This run uses the ASAP7 PDK with modified .lib files. The gates' delay, capacitance and power values were changed, so the results differ from those of the original ASAP7. The other PDK files (.lef, .gds, wire RC) are unchanged.

--- src/rtl/queue_write_arbiter.sv ---
// Round-robin arbiter that shares one queue write port between num_req producers,
// granting bounded bursts and honouring the queue's full flag.
module queue_write_arbiter #(
  parameter int unsigned data_width   = 4,
  parameter int unsigned num_req      = 4,
  parameter int unsigned req_id_width = 2,
  parameter int unsigned max_burst    = 4,
  parameter int unsigned count_width  = 4
) (
  input  logic                           clk,
  input  logic                           reset,
  input  logic [num_req-1:0]             req,
  input  logic [num_req*data_width-1:0]  req_data,
  output logic [num_req-1:0]             ack,
  input  logic                           full,
  output logic                           write_cmd,
  output logic [data_width-1:0]          write_data,
  output logic                           grant_valid,
  output logic [req_id_width-1:0]        grant_id
);

  typedef enum logic {
    IDLE  = 1'b0,
    BURST = 1'b1
  } state_t;

  localparam logic [count_width-1:0]  LAST_BEAT = count_width'(max_burst - 1);
  localparam logic [req_id_width-1:0] LAST_REQ  = req_id_width'(num_req - 1);

  state_t                  state_q, state_d;
  logic [req_id_width-1:0] rr_ptr_q, rr_ptr_d;
  logic [req_id_width-1:0] grant_id_q, grant_id_d;
  logic [count_width-1:0]  beat_q, beat_d;

  logic [data_width-1:0]   slice [num_req];
  logic [req_id_width-1:0] next_ptr;
  logic [req_id_width-1:0] cand;
  logic [req_id_width-1:0] pick;
  logic                    pick_valid;

  for (genvar gi = 0; gi < int'(num_req); gi++) begin : g_slice
    assign slice[gi] = req_data[gi*data_width +: data_width];
  end

  assign write_data  = slice[grant_id_q];
  assign grant_valid = (state_q == BURST);
  assign grant_id    = grant_id_q;
  assign next_ptr    = (grant_id_q == LAST_REQ) ? '0 : grant_id_q + req_id_width'(1);

  // First requester at or after rr_ptr, wrapping modulo num_req.
  always_comb begin
    pick_valid = 1'b0;
    pick       = '0;
    cand       = '0;
    for (int unsigned k = 0; k < num_req; k++) begin
      cand = req_id_width'((32'(rr_ptr_q) + k) % num_req);
      if (!pick_valid && req[cand]) begin
        pick_valid = 1'b1;
        pick       = cand;
      end
    end
  end

  always_comb begin
    state_d    = state_q;
    rr_ptr_d   = rr_ptr_q;
    grant_id_d = grant_id_q;
    beat_d     = beat_q;
    write_cmd  = 1'b0;
    ack        = '0;
    case (state_q)
      IDLE: begin
        if (pick_valid) begin
          grant_id_d = pick;
          beat_d     = '0;
          state_d    = BURST;
        end
      end
      BURST: begin
        write_cmd       = req[grant_id_q] & ~full;
        ack[grant_id_q] = write_cmd;
        if (!req[grant_id_q]) begin
          state_d  = IDLE;
          rr_ptr_d = next_ptr;
        end else if (write_cmd) begin
          if (beat_q == LAST_BEAT) begin
            state_d  = IDLE;
            rr_ptr_d = next_ptr;
          end else begin
            beat_d = beat_q + count_width'(1);
          end
        end
      end
      default: state_d = IDLE;
    endcase
  end

  always_ff @(posedge clk) begin
    if (reset) begin
      state_q    <= IDLE;
      rr_ptr_q   <= '0;
      grant_id_q <= '0;
      beat_q     <= '0;
    end else begin
      state_q    <= state_d;
      rr_ptr_q   <= rr_ptr_d;
      grant_id_q <= grant_id_d;
      beat_q     <= beat_d;
    end
  end

endmodule

--- config.mk ---
export PLATFORM = asap7
export DESIGN_NAME = queue_write_arbiter
export DESIGN_NICKNAME = d
export VERILOG_FILES = /design/src/rtl/queue_write_arbiter.sv
export SDC_FILE = /design/constraint.sdc
export NUM_CORES = 1
export LEC_CHECK = 0
export BUFFER_PORTS_ARGS = -buffer_cell BUFx2_ASAP7_75t_R
export CAP_MARGIN = 0
export CORE_MARGIN = 1
export CORE_UTILIZATION = 50
export CORNER = WC
export CTS_CLUSTER_DIAMETER = 10
export DETAILED_ROUTE_END_ITERATION = 6
export GPL_TIMING_DRIVEN = 0
export PLACE_DENSITY_LB_ADDON = 0.2
export SLEW_MARGIN = 20
export SYNTH_ARGS = -nofsm -noshare
export SYNTH_HDL_FRONTEND = slang
export SYNTH_SLANG_ARGS = --single-unit
export WC_NLDM_LIB_FILES = /design/modified/asap7sc7p5t_AO_RVT_SS_nldm_211120.lib /design/modified/asap7sc7p5t_INVBUF_RVT_SS_nldm_220122.lib /design/modified/asap7sc7p5t_OA_RVT_SS_nldm_211120.lib /design/modified/asap7sc7p5t_SIMPLE_RVT_SS_nldm_211120.lib /design/modified/asap7sc7p5t_SEQ_RVT_SS_nldm_220123.lib
--- constraint.sdc ---
# times in ps, capacitances in fF
create_clock -name clk -period 830 [get_ports clk]
set_clock_uncertainty 5 [all_clocks]
set_input_delay 166 -clock clk [delete_from_list [all_inputs] [get_ports clk]]
set_output_delay 166 -clock clk [all_outputs]
set_load 1 [all_outputs]
--- asap7_excerpts/config.mk ---
# Some lines of asap7/config.mk
# The design's config.mk overrides what is set with ?=.
export DONT_USE_CELLS          = *x1p*_ASAP7* *xp*_ASAP7*
export DONT_USE_CELLS          += SDF* ICG*
export IO_PLACER_H             ?= M4
export IO_PLACER_V             ?= M5
export PLACE_DENSITY ?= 0.60
export MIN_ROUTING_LAYER       ?= M2
export MIN_CLK_ROUTING_LAYER   ?= M4
export MAX_ROUTING_LAYER       ?= M7
--- asap7_excerpts/tech.lef ---
# Some lines of asap7/lef/asap7_tech_1x_201209.lef
LAYER M2
  TYPE ROUTING ;
  DIRECTION HORIZONTAL ;
  WIDTH 0.018 ;
  PITCH 0.045 0.036 ;
END M2
LAYER M3
  TYPE ROUTING ;
  DIRECTION VERTICAL ;
  PITCH 0.036 ;
  WIDTH 0.018 ;
END M3
LAYER M4
  TYPE ROUTING ;
  DIRECTION HORIZONTAL ;
  PITCH 0.048 ;
  WIDTH 0.024 ;
END M4
LAYER M5
  TYPE ROUTING ;
  DIRECTION VERTICAL ;
  PITCH 0.048 ;
  WIDTH 0.024 ;
END M5
LAYER M6
  TYPE ROUTING ;
  DIRECTION HORIZONTAL ;
  PITCH 0.064 ;
  WIDTH 0.032 ;
END M6
LAYER M7
  TYPE ROUTING ;
  DIRECTION VERTICAL ;
  PITCH 0.064 ;
  WIDTH 0.032 ;
  TYPE ROUTING ;
  DIRECTION VERTICAL ;
END M7
# Some lines of asap7/lef/asap7sc7p5t_28_R_1x_220121a.lef
SITE asap7sc7p5t
  CLASS CORE ;
  SIZE 0.054 BY 0.270 ;
END asap7sc7p5t
--- asap7_excerpts/setRC.tcl ---
# Some lines of asap7/setRC.tcl
# Resistance in kohm and capacitance in fF, per um of wire. Final timing uses extracted values instead.
set_layer_rc -layer M2 -resistance 4.62311E-02 -capacitance 1.84542E-01
set_layer_rc -layer M3 -resistance 3.63251E-02 -capacitance 1.53955E-01
set_layer_rc -layer M4 -resistance 2.03083E-02 -capacitance 1.89434E-01
set_layer_rc -layer M5 -resistance 1.93005E-02 -capacitance 1.71593E-01
set_layer_rc -layer M6 -resistance 1.18619E-02 -capacitance 1.76146E-01
set_layer_rc -layer M7 -resistance 1.25311E-02 -capacitance 1.47030E-01
set_wire_rc -signal -resistance 3.23151E-02 -capacitance 1.73323E-01
set_wire_rc -clock -resistance 5.13971E-02 -capacitance 1.44549E-01
--- asap7_excerpts/modified/cells.lib ---
/* modified .lib (not the original values) */
/* An excerpt, not the whole library; the values are the modified ones that the flow read. Cells:
   for some kinds of gate, the type with the most total area after synthesis. Some cells of the
   worst setup path after synthesis are included. Some of that path's arcs have their delay table,
   with only the index points near the path's slews and loads. Where several tables fit an arc's
   edges, the slowest sets its delay; tables that set no delay on this path are left out. Further
   tables are examples, with their first few index points only. Units and nominal conditions, the
   same in each file, are given once. Everything else is left out. */
/* /design/modified/asap7sc7p5t_AO_RVT_SS_nldm_211120.lib (modified) */
library (asap7sc7p5t_AO_RVT_SS_nldm_211120) {
  delay_model : table_lookup;
  capacitive_load_unit (1,ff);
  leakage_power_unit : "1pW";
  time_unit : "1ps";
  voltage_unit : "1V";
  input_threshold_pct_fall : 50;
  input_threshold_pct_rise : 50;
  nom_voltage : 0.63;
  output_threshold_pct_fall : 50;
  output_threshold_pct_rise : 50;
  slew_lower_threshold_pct_fall : 10;
  slew_lower_threshold_pct_rise : 10;
  slew_upper_threshold_pct_fall : 90;
  slew_upper_threshold_pct_rise : 90;
  lu_table_template (delay_template_7x7_x1) {
    variable_1 : input_net_transition;
    variable_2 : total_output_net_capacitance;
  }
  power_lut_template (power_template_7x7_x1) {
    variable_1 : input_transition_time;
    variable_2 : total_output_net_capacitance;
  }
  cell (AO21x1_ASAP7_75t_R) {
    area : 0.08748;
    leakage_power () {
      value : 749.918;
    }
    pin (Y) {
      direction : output;
      function : "(A1 * A2) + (B)";
      internal_power () {
        related_pin : "B";
        when : "(!A1 * !A2)";
        rise_power (power_template_7x7_x1) {
          index_1 ("5, 10");
          index_2 ("0.72, 1.44");
          values ( \
            "0.0652282, 0.067368", \
            "0.0633388, 0.0655614" \
          );
        }
      }
    }
    pin (A1) {
      direction : input;
      capacitance : 0.473346;
    }
    pin (A2) {
      direction : input;
      capacitance : 0.485992;
    }
    pin (B) {
      direction : input;
      capacitance : 0.48681;
    }
  }
  cell (AOI22x1_ASAP7_75t_R) {
    area : 0.1458;
    pin (Y) {
      direction : output;
      function : "(!A1 * !B1) + (!A1 * !B2) + (!A2 * !B1) + (!A2 * !B2)";
      timing () {
        related_pin : "B2";
        timing_sense : negative_unate;
        timing_type : combinational;
        when : "(!A1 * A2 * B1)";
        cell_rise (delay_template_7x7_x1) {
          index_1 ("10, 20, 40");
          index_2 ("2.88, 5.76");
          values ( \
            "29.3922, 45.7205", \
            "31.6636, 48.0299", \
            "36.0325, 52.4992" \
          );
        }
      }
    }
    pin (A1) {
      direction : input;
      capacitance : 0.908644;
    }
    pin (A2) {
      direction : input;
      capacitance : 1.03232;
    }
    pin (B1) {
      direction : input;
      capacitance : 0.829038;
    }
    pin (B2) {
      direction : input;
      capacitance : 0.955282;
    }
  }
}
/* /design/modified/asap7sc7p5t_INVBUF_RVT_SS_nldm_220122.lib (modified) */
library (asap7sc7p5t_INVBUF_RVT_SS_nldm_211120) {
  lu_table_template (delay_template_7x7_x1) {
    variable_1 : input_net_transition;
    variable_2 : total_output_net_capacitance;
  }
  cell (BUFx2_ASAP7_75t_R) {
    area : 0.0729;
    leakage_power () {
      value : 867.514;
    }
    pin (Y) {
      direction : output;
      function : "A";
      timing () {
        related_pin : "A";
        timing_sense : positive_unate;
        timing_type : combinational;
        cell_rise (delay_template_7x7_x1) {
          index_1 ("5, 10, 20");
          index_2 ("1.44, 2.88");
          values ( \
            "22.9427, 27.9225", \
            "24.7259, 29.7281", \
            "28.1032, 33.0602" \
          );
        }
      }
    }
    pin (A) {
      direction : input;
      capacitance : 0.521695;
    }
  }
  cell (INVx1_ASAP7_75t_R) {
    area : 0.04374;
    leakage_power () {
      value : 685.943;
    }
    pin (Y) {
      direction : output;
      function : "!A";
    }
    pin (A) {
      direction : input;
      capacitance : 0.4688;
    }
  }
  cell (INVx5_ASAP7_75t_R) {
    area : 0.10206;
    pin (Y) {
      direction : output;
      function : "!A";
      timing () {
        related_pin : "A";
        timing_sense : negative_unate;
        timing_type : combinational;
        cell_fall (delay_template_7x7_x1) {
          index_1 ("40, 80, 160");
          index_2 ("2.88, 5.76");
          values ( \
            "24.3845, 32.2301", \
            "32.7207, 43.4802", \
            "43.8466, 58.9459" \
          );
        }
      }
    }
    pin (A) {
      direction : input;
      capacitance : 2.18521;
    }
  }
}
/* /design/modified/asap7sc7p5t_OA_RVT_SS_nldm_211120.lib (modified) */
library (asap7sc7p5t_OA_RVT_SS_nldm_211120) {
  lu_table_template (delay_template_7x7_x1) {
    variable_1 : input_net_transition;
    variable_2 : total_output_net_capacitance;
  }
  cell (OA21x2_ASAP7_75t_R) {
    area : 0.10206;
    leakage_power () {
      value : 2221.16;
    }
    pin (Y) {
      direction : output;
      function : "(A1 * B) + (A2 * B)";
      timing () {
        related_pin : "A1";
        timing_sense : positive_unate;
        timing_type : combinational;
        cell_rise (delay_template_7x7_x1) {
          index_1 ("5, 10, 20");
          index_2 ("1.44, 2.88, 5.76");
          values ( \
            "29.8953, 35.6395, 45.6653", \
            "31.4111, 37.1632, 47.1923", \
            "34.8289, 40.5536, 50.5903" \
          );
        }
      }
    }
    pin (A1) {
      direction : input;
      capacitance : 0.574566;
    }
    pin (A2) {
      direction : input;
      capacitance : 0.608075;
    }
    pin (B) {
      direction : input;
      capacitance : 0.595401;
    }
  }
}
/* /design/modified/asap7sc7p5t_SIMPLE_RVT_SS_nldm_211120.lib (modified) */
library (asap7sc7p5t_SIMPLE_RVT_SS_nldm_211120) {
  lu_table_template (delay_template_7x7_x1) {
    variable_1 : input_net_transition;
    variable_2 : total_output_net_capacitance;
  }
  power_lut_template (power_template_7x7_x1) {
    variable_1 : input_transition_time;
    variable_2 : total_output_net_capacitance;
  }
  cell (AND2x2_ASAP7_75t_R) {
    area : 0.08748;
    leakage_power () {
      value : 1219.57;
    }
    pin (Y) {
      direction : output;
      function : "(A * B)";
      internal_power () {
        related_pin : "B";
        rise_power (power_template_7x7_x1) {
          index_1 ("5, 10");
          index_2 ("1.44, 2.88");
          values ( \
            "0.166618, 0.173878", \
            "0.16458, 0.171359" \
          );
        }
      }
    }
    pin (A) {
      direction : input;
      capacitance : 0.411696;
    }
    pin (B) {
      direction : input;
      capacitance : 0.451157;
    }
  }
  cell (AND2x4_ASAP7_75t_R) {
    area : 0.1458;
    pin (Y) {
      direction : output;
      function : "(A * B)";
      timing () {
        related_pin : "B";
        timing_sense : positive_unate;
        timing_type : combinational;
        cell_fall (delay_template_7x7_x1) {
          index_1 ("40, 80");
          index_2 ("2.88, 5.76, 11.52");
          values ( \
            "39.1003, 43.5546, 51.3612", \
            "49.8289, 54.6839, 62.7655" \
          );
        }
      }
    }
    pin (A) {
      direction : input;
      capacitance : 0.876588;
    }
    pin (B) {
      direction : input;
      capacitance : 0.841683;
    }
  }
  cell (NAND2x1_ASAP7_75t_R) {
    area : 0.08748;
    leakage_power () {
      value : 591.542;
    }
    pin (Y) {
      direction : output;
      function : "(!A) + (!B)";
      timing () {
        related_pin : "A";
        timing_sense : negative_unate;
        timing_type : combinational;
        cell_rise (delay_template_7x7_x1) {
          index_1 ("5, 10, 20");
          index_2 ("0.72, 1.44");
          values ( \
            "22.0405, 29.0292", \
            "24.4614, 31.5102", \
            "29.6704, 36.6764" \
          );
        }
      }
    }
    pin (A) {
      direction : input;
      capacitance : 0.749168;
    }
    pin (B) {
      direction : input;
      capacitance : 0.7488;
    }
  }
  cell (NOR2x2_ASAP7_75t_R) {
    area : 0.1458;
    leakage_power () {
      value : 1947.64;
    }
    pin (Y) {
      direction : output;
      function : "(!A * !B)";
      timing () {
        related_pin : "B";
        timing_sense : negative_unate;
        timing_type : combinational;
        cell_fall (delay_template_7x7_x1) {
          index_1 ("5, 10, 20");
          index_2 ("1.44, 2.88");
          values ( \
            "15.2527, 20.7045", \
            "17.7773, 23.2961", \
            "23.1041, 28.748" \
          );
        }
      }
    }
    pin (A) {
      direction : input;
      capacitance : 1.77393;
    }
    pin (B) {
      direction : input;
      capacitance : 1.88868;
    }
  }
  cell (OR2x2_ASAP7_75t_R) {
    area : 0.08748;
    leakage_power () {
      value : 956.179;
    }
    pin (Y) {
      direction : output;
      function : "(A) + (B)";
      timing () {
        related_pin : "A";
        timing_sense : positive_unate;
        timing_type : combinational;
        cell_rise (delay_template_7x7_x1) {
          index_1 ("5, 10");
          index_2 ("1.44, 2.88, 5.76");
          values ( \
            "25.4445, 30.6202, 39.9876", \
            "27.2813, 32.452, 41.849" \
          );
        }
      }
    }
    pin (A) {
      direction : input;
      capacitance : 0.444652;
    }
    pin (B) {
      direction : input;
      capacitance : 0.457612;
    }
  }
  cell (XOR2x2_ASAP7_75t_R) {
    area : 0.16038;
    leakage_power () {
      value : 3028.21;
    }
    pin (Y) {
      direction : output;
      function : "(A * !B) + (!A * B)";
      timing () {
        related_pin : "A";
        timing_sense : positive_unate;
        timing_type : combinational;
        when : "!B";
        cell_rise (delay_template_7x7_x1) {
          index_1 ("5, 10, 20");
          index_2 ("1.44, 2.88, 5.76");
          values ( \
            "33.3685, 39.5361, 50.163", \
            "34.8399, 40.9943, 51.6136", \
            "37.3745, 43.5287, 54.1309" \
          );
        }
      }
    }
    pin (A) {
      direction : input;
      capacitance : 0.957398;
    }
    pin (B) {
      direction : input;
      capacitance : 1.01831;
    }
  }
}
/* /design/modified/asap7sc7p5t_SEQ_RVT_SS_nldm_220123.lib (modified) */
library (asap7sc7p5t_SEQ_RVT_SS_nldm_220123) {
  lu_table_template (delay_template_7x7) {
    variable_1 : input_net_transition;
    variable_2 : total_output_net_capacitance;
  }
  power_lut_template (passive_power_template_7x1) {
    variable_1 : input_transition_time;
  }
  cell (DFFHQNx1_ASAP7_75t_R) {
    area : 0.2916;
    leakage_power () {
      value : 1385.23;
    }
    pin (QN) {
      direction : output;
      function : "IQN";
      timing () {
        related_pin : "CLK";
        timing_sense : non_unate;
        timing_type : rising_edge;
        cell_rise (delay_template_7x7) {
          index_1 ("5, 10");
          index_2 ("0.72, 1.44");
          values ( \
            "72.3382, 80.3614", \
            "74.2355, 82.2533" \
          );
        }
      }
    }
    pin (CLK) {
      direction : input;
      capacitance : 0.406441;
      internal_power () {
        when : "(!D * !QN)";
        fall_power (passive_power_template_7x1) {
          index_1 ("5, 10");
          values ( \
            "0.622797, 0.619895" \
          );
        }
      }
    }
    pin (D) {
      direction : input;
      capacitance : 0.477501;
    }
    ff (IQN,IQNN) {
      clocked_on : "CLK";
      next_state : "!D";
    }
  }
}
(results with the modified .lib)
== Word-level counts from Yosys, hierarchy flattened ==
Index checks and enable logic that the tools add are counted.
Cells by class
  reductions and logical operators: 10
  eq/ne operators: 8
  magnitude comparators: 7
  muxes and demuxes: 39
  add/subtract/negate cells: 5
  bitwise operators: 5
Operators by type and width (number)
  $mux 4: 7
  $mux 2: 8
  $lt 2x3->1 const B: 5
  $mux 1: 15
  $bmux 1 s2: 5
  $bmux 4 s2: 1
  $ne 2x1->1 const B: 4
  $pmux 4 s2: 1
  $add 2x1->2 const B: 2
  $add 2x2->2 const B: 2
  $add 4x1->4 const B: 1
  $and 4x4->4: 1
  $eq 4x2->1 const B: 1
  $logic_and 1x1->1: 4
  $ne 2x2->1 const B: 2
  $reduce_and 4->1: 1
  $ge 3x3->1 const B: 1
  $logic_not 1->1: 3
  $not 2->3: 1
  $reduce_and 3->1: 1
  $demux 1 s2: 1
  $eq 2x2->1 const B: 1
  $ge 2x1->1 const B: 1
  $not 1->1: 2
  other kinds (3): 3
Storage, ports and cells
  input port bits: 23
  bits in registers: 9
  word-level logic and storage cells: 78
  output and inout bits: 12

== Logic depth before layout (Yosys ltp) ==
  depth after elaboration: 14
  mapped depth: 6
  gate-level depth less buffers: 6

== Worst setup path after synthesis ==
No wires, ideal clock.
  path type: input to output
  from: input full
  to: output write_cmd
  path buffers: 0
  required time: 659.0 ps
  setup slack: 361.6 ps
  arrival time: 297.4 ps
  stages: 4
  cell sequence: NOR2x2 -> AND2x4 -> AOI22x1 -> INVx5
Between the ends
  longest elaborated chain between the ends: 3
RTL lines
  start, declared: RTL line 15  | input logic full,
  $not 1->1: RTL line 80  | write_cmd = req[grant_id_q] & ~full;
  $and 1x1->1: RTL line 80
  $mux 1: RTL line 71  | case (state_q)
  end, declared: RTL line 16  | output logic write_cmd,
No other way between the ends.

== Worst setup path in the final report ==
  from: input req[0]
  to: output write_cmd
Between the ends
  longest elaborated chain between the ends: 4
RTL lines
  start, declared: RTL line 12  | input logic [num_req-1:0] req,
  $bmux 1 s2: RTL line 80
  $mux 1 (implied by the code): RTL line 80
  $and 1x1->1: RTL line 80
  $mux 1: RTL line 71
No other way between the ends. The select of a mux whose other input is x is not followed.

== Cells and area after synthesis, for the excerpt's cell types ==
Instances and area
  DFFHQNx1: number 9, area of all instances 2.624 sq um
  AND2x2: number 14, area of all instances 1.225 sq um
  AO21x1: number 12, area of all instances 1.050 sq um
  OA21x2: number 7, area of all instances 0.714 sq um
  OR2x2: number 6, area of all instances 0.525 sq um
  INVx1: number 10, area of all instances 0.437 sq um
  NAND2x1: number 4, area of all instances 0.350 sq um
  AND2x4: number 2, area of all instances 0.292 sq um
  NOR2x2: number 2, area of all instances 0.292 sq um
  XOR2x2: number 1, area of all instances 0.160 sq um
  AOI22x1: number 1, area of all instances 0.146 sq um
  BUFx2: number 2, area of all instances 0.146 sq um
  INVx5: number 1, area of all instances 0.102 sq um
  types not in the excerpt (17): number 33, area of all instances 3.776 sq um
  all cells: number 104, area of all instances 11.839 sq um

== Slew, load and delay along the worst setup path after synthesis ==
No wires, ideal clock.
Start of the path
  path type: input to output
  arrival at the input port: 166.0 ps
Arcs
  NOR2x2: timing arc B to Y, transitions rise to fall, input slew 0.0 ps, load 2.66 fF, arc delay 17.3 ps
  AND2x4: timing arc B to Y, transitions fall to fall, input slew 53.5 ps, load 1.87 fF, arc delay 41.1 ps
  AOI22x1: timing arc B2 to Y, transitions fall to rise, input slew 13.6 ps, load 4.55 fF, arc delay 39.7 ps
  INVx5: timing arc A to Y, transitions rise to fall, input slew 70.4 ps, load 3.62 fF, arc delay 33.3 ps
End of the path
  arrival time: 297.4 ps
  required time: 659.0 ps
  setup slack: 361.6 ps

(results with the modified .lib)
==> results <==
- The worst setup path is captured at an output pin.
- The endpoint identified for the worst register-to-register timing path is rr_ptr_q[1].
- Setup repair after global routing left no endpoint under its margin.
- In this run, CTS created clock tree buffers numbering 3.
- Buffers added to address setup during post-CTS repair amount to 0.
- Dividing the detail-routed wire length by the instance count gives roughly 1.5 um.
- Global routing finished with a remaining overflow of 0.
- The clock transition at the registers of the reported paths is approximately 25 ps.
- Summing every instance area after synthesis gives ~12 um^2.
- The end point of the worst hold path is beat_q[1].
- The top cell types in the final layout, fill and taps aside, are BUFx2_ASAP7_75t_R, AND2x2_ASAP7_75t_R, AO21x1_ASAP7_75t_R.
- TritonCTS built the clock tree.
- The synthesis-to-layout area growth is 31.5%.
- VDD sags by at most 0.000990 V.
- For this run, the number of Yosys warnings is 1.
- The cell accounting for the most synthesized area is DFFHQNx1_ASAP7_75t_R.
- The first global-routing pass estimated 437 um of wire.
- The core region is 22.1 um^2.
- Across the run, the number of max-cap violations was 0.
- STA classifies the critical path startpoint as an input pin.
- Data on the critical path arrives at its endpoint at approximately 390 ps.
- The sink count of the clock tree is 9.
- The deepest clock path buffer count is 2.
- The final route contains approximately 1.1k vias.
- The die span in y is between 6 and 7 um.
- In this run the count of I/O pins placed on the die edge is 35.
- The routed design has ~260 um of wire.
- At the end of the flow the core is filled with cells to 0.706.
- The number of library cell types mapped by synthesis is 30.
- The origin of the critical flop-to-flop path is beat_q[0].
- For this run, the detailed router's first-pass iteration total came to 4.
- By area the synthesized netlist is led by DFFHQNx1_ASAP7_75t_R, AND2x2_ASAP7_75t_R, AO21x1_ASAP7_75t_R.
- Clock latency on the worst-skew pair, taken at its later pin, is approximately 53 ps.
- The number of global-route vias before repair is 1056.
- The number of gates given a new drive strength after cts is 0.
- The number of cell instances on the worst register-to-register path is 5.
- For this run, the register share of the synthesized area comes to 0.222.
- CTS built an H-tree with a depth of 1.
- Counting instances, the worst hold path has a depth of 2.
- For this run, the total global-route usage over all layers was measured as 0.0686.
- The static leakage power is between 100 and 150 nW.
- The setup violation total in the final timing report is 0.
- The final weighted congestion in routability-driven placement is 0.469.
- The post-synthesis cell count is ~100.
- Detailed placement finished with a half-perimeter wire length of approximately 210 um.
- The starting utilization of the core area is 0.537.
- The violation count after the first detailed-routing iteration is 14.
- The number of max-slew violations in the final report is 0.
- The share of the synthesized area in the top cell type is 0.222.
- The pin count of the biggest net entering global routing is 11.
- In this run the remaining antenna-violating nets after routing total 0.
- The worst pin sits at a relative slew slack of 0.697.
- The flow ran to the end, and the final reports show no timing, DRC or antenna violations.
- The detailed-route vias per instance is 6.02.
- The number of fill cells is 120.
- The net count of the finished layout is ~170.
- The startpoint identified for the worst hold timing path is beat_q[1].
- Data on the critical path is required at its endpoint by about 660 ps.
- The number of hold buffers added after CTS was 0.
- The worst path in the final design needs a cycle of between 500 and 600 ps, including I/O delays and setup.
- Dividing total power by cell area gives a power density of 2650 nW/um^2.
- The initialized floorplan defines 17 standard-cell rows.
- The tightest min-delay check is of the reg2reg type.
- Once routing completed, OpenROAD measured the worst setup slack at around 270 ps.
- The most common cell after layout, fill and taps aside is BUFx2_ASAP7_75t_R.
- The antenna diode instance count is 0.
- Measured along the x axis, the die boundary spans roughly 6.9 um.
- After synthesis, the mean cell area works out to roughly 0.11 um^2.
- The minimum setup slack after placement is ~280 ps.
- The maximum net fanout on the critical path is 6.
- The final clock period utilization by the worst path is 0.672.
- The overall die area is approximately 47 um^2.
- The slew at the pin closest to its max-slew limit is approximately 97 ps.
- The number of nets in the synthesized netlist is 127.
- Of the cells placed in the final design, the portion with a size suffix greater than 1 is 0.599.
- The root buffer cell is BUFx2_ASAP7_75t_R.
- For the final routed database, the setup TNS stands at 0 ps.
- The final number of hold-violating endpoints is 0.
- The number of port buffers is 34.
- Setup slack on the worst reg-to-reg path comes out at ~440 ps.
- In the routed design, unresolved DRC markers number 0.
- The setup path with the least slack is of type in2out.
- For this run, the top clock speed supported by timing is about 1800 MHz.
- The register bit count reported by yosys is 9.
-- critical path, stage by stage --
cell and delay, ps:
BUFx2_ASAP7_75t_R 30, AND2x2_ASAP7_75t_R 32, AO21x1_ASAP7_75t_R 36, AOI22x1_ASAP7_75t_R 47
INVx5_ASAP7_75t_R 36, BUFx2_ASAP7_75t_R 37
-- synthesized netlist by cell type, drive strengths merged --
library cell   n
AOI22          1
OR4            2
AOI21          1
AO31           1
AND2          16
OA21           7
NOR2           4
NAND2          4
INV           14
OA211          6
AND4           1
OAI21          1
XOR2           1
AO21          12
AO32           2
DFFHQN         9
AO221          3
AND3           6
BUF            4
AO211          1
NAND3          1
OR5            1
OR2            6
-- sequential cells by signal (all words and copies together) (netlist names) --
name / count
grant_id: 2
beat_q: 4
grant_valid: 1
rr_ptr_q: 2
-- how the worst max path moves through the flow --
stage	start	slack [ps]	endpoint
final	req[0]	272	write_cmd
after global routing	grant_valid	259	write_cmd
after CTS	grant_valid	275	write_cmd
after detailed placement	req[0]	276	write_cmd
after global placement	req[0]	279	write_cmd
after floorplan	full	362	write_cmd
-- layer usage --
| layer | part of all wire | vias to the layer above | routed length [um] | global-route usage |
|---|---|---|---|---|
| M7 | 0 | - | 0 | 0 |
| M6 | 0 | 0 | 0 | 0 |
| M5 | 0.070 | 0 | 18 | 0.0350 |
| M4 | 0.086 | 22 | 22 | 0.0223 |
| M3 | 0.45 | 75 | 116 | 0.131 |
| M2 | 0.39 | 524 | 99 | 0.147 |
| M1 | - | 439 | - | - |
-- stage by stage --
step | std cells | power [mW] | hold WS, ps | instance area, um^2
after floorplan | 104 | 0.0299 | 108 | 11.8
after global placement | 172 | 0.0346 | 112 | 15.3
after detailed placement | 172 | 0.0348 | 115 | 15.3
after CTS | 176 | 0.0414 | 116 | 15.6
after global routing | 176 | 0.0427 | 120 | 15.6
final | 176 | 0.0413 | 115 | 15.6
-- logic make-up after synthesis --
kind of cell    count (synthesis)  share of synthesized area
buf+inv                        18                     0.0936
simple gates                   41                      0.335
compound gates                 35                      0.336
flops                           9                      0.222
xor+xnor                        1                     0.0135
-- cell type report --
class                      count  area [um^2]  area share
multi-input combinational     77         8.11       0.521
sequential                     9         2.62       0.169
timing repair buffer          34         2.48       0.159
tap                           34        0.991      0.0637
inverter                      14        0.729      0.0468
buffer                         4        0.379      0.0243
clock buffer                   3        0.219      0.0140
clock inverter                 1       0.0437     0.00281
-- power by group --
group	switching [mW]	leakage, nW	internal [mW]	total (mW)
Clock	0.00347	1.64	0.00350	0.00698
Sequential	0.00106	10.6	0.0158	0.0168
Combinational	0.00687	99.8	0.0105	0.0175
Total	0.0114	112	0.0298	0.0413
Power figures use the tool's default switching activity.
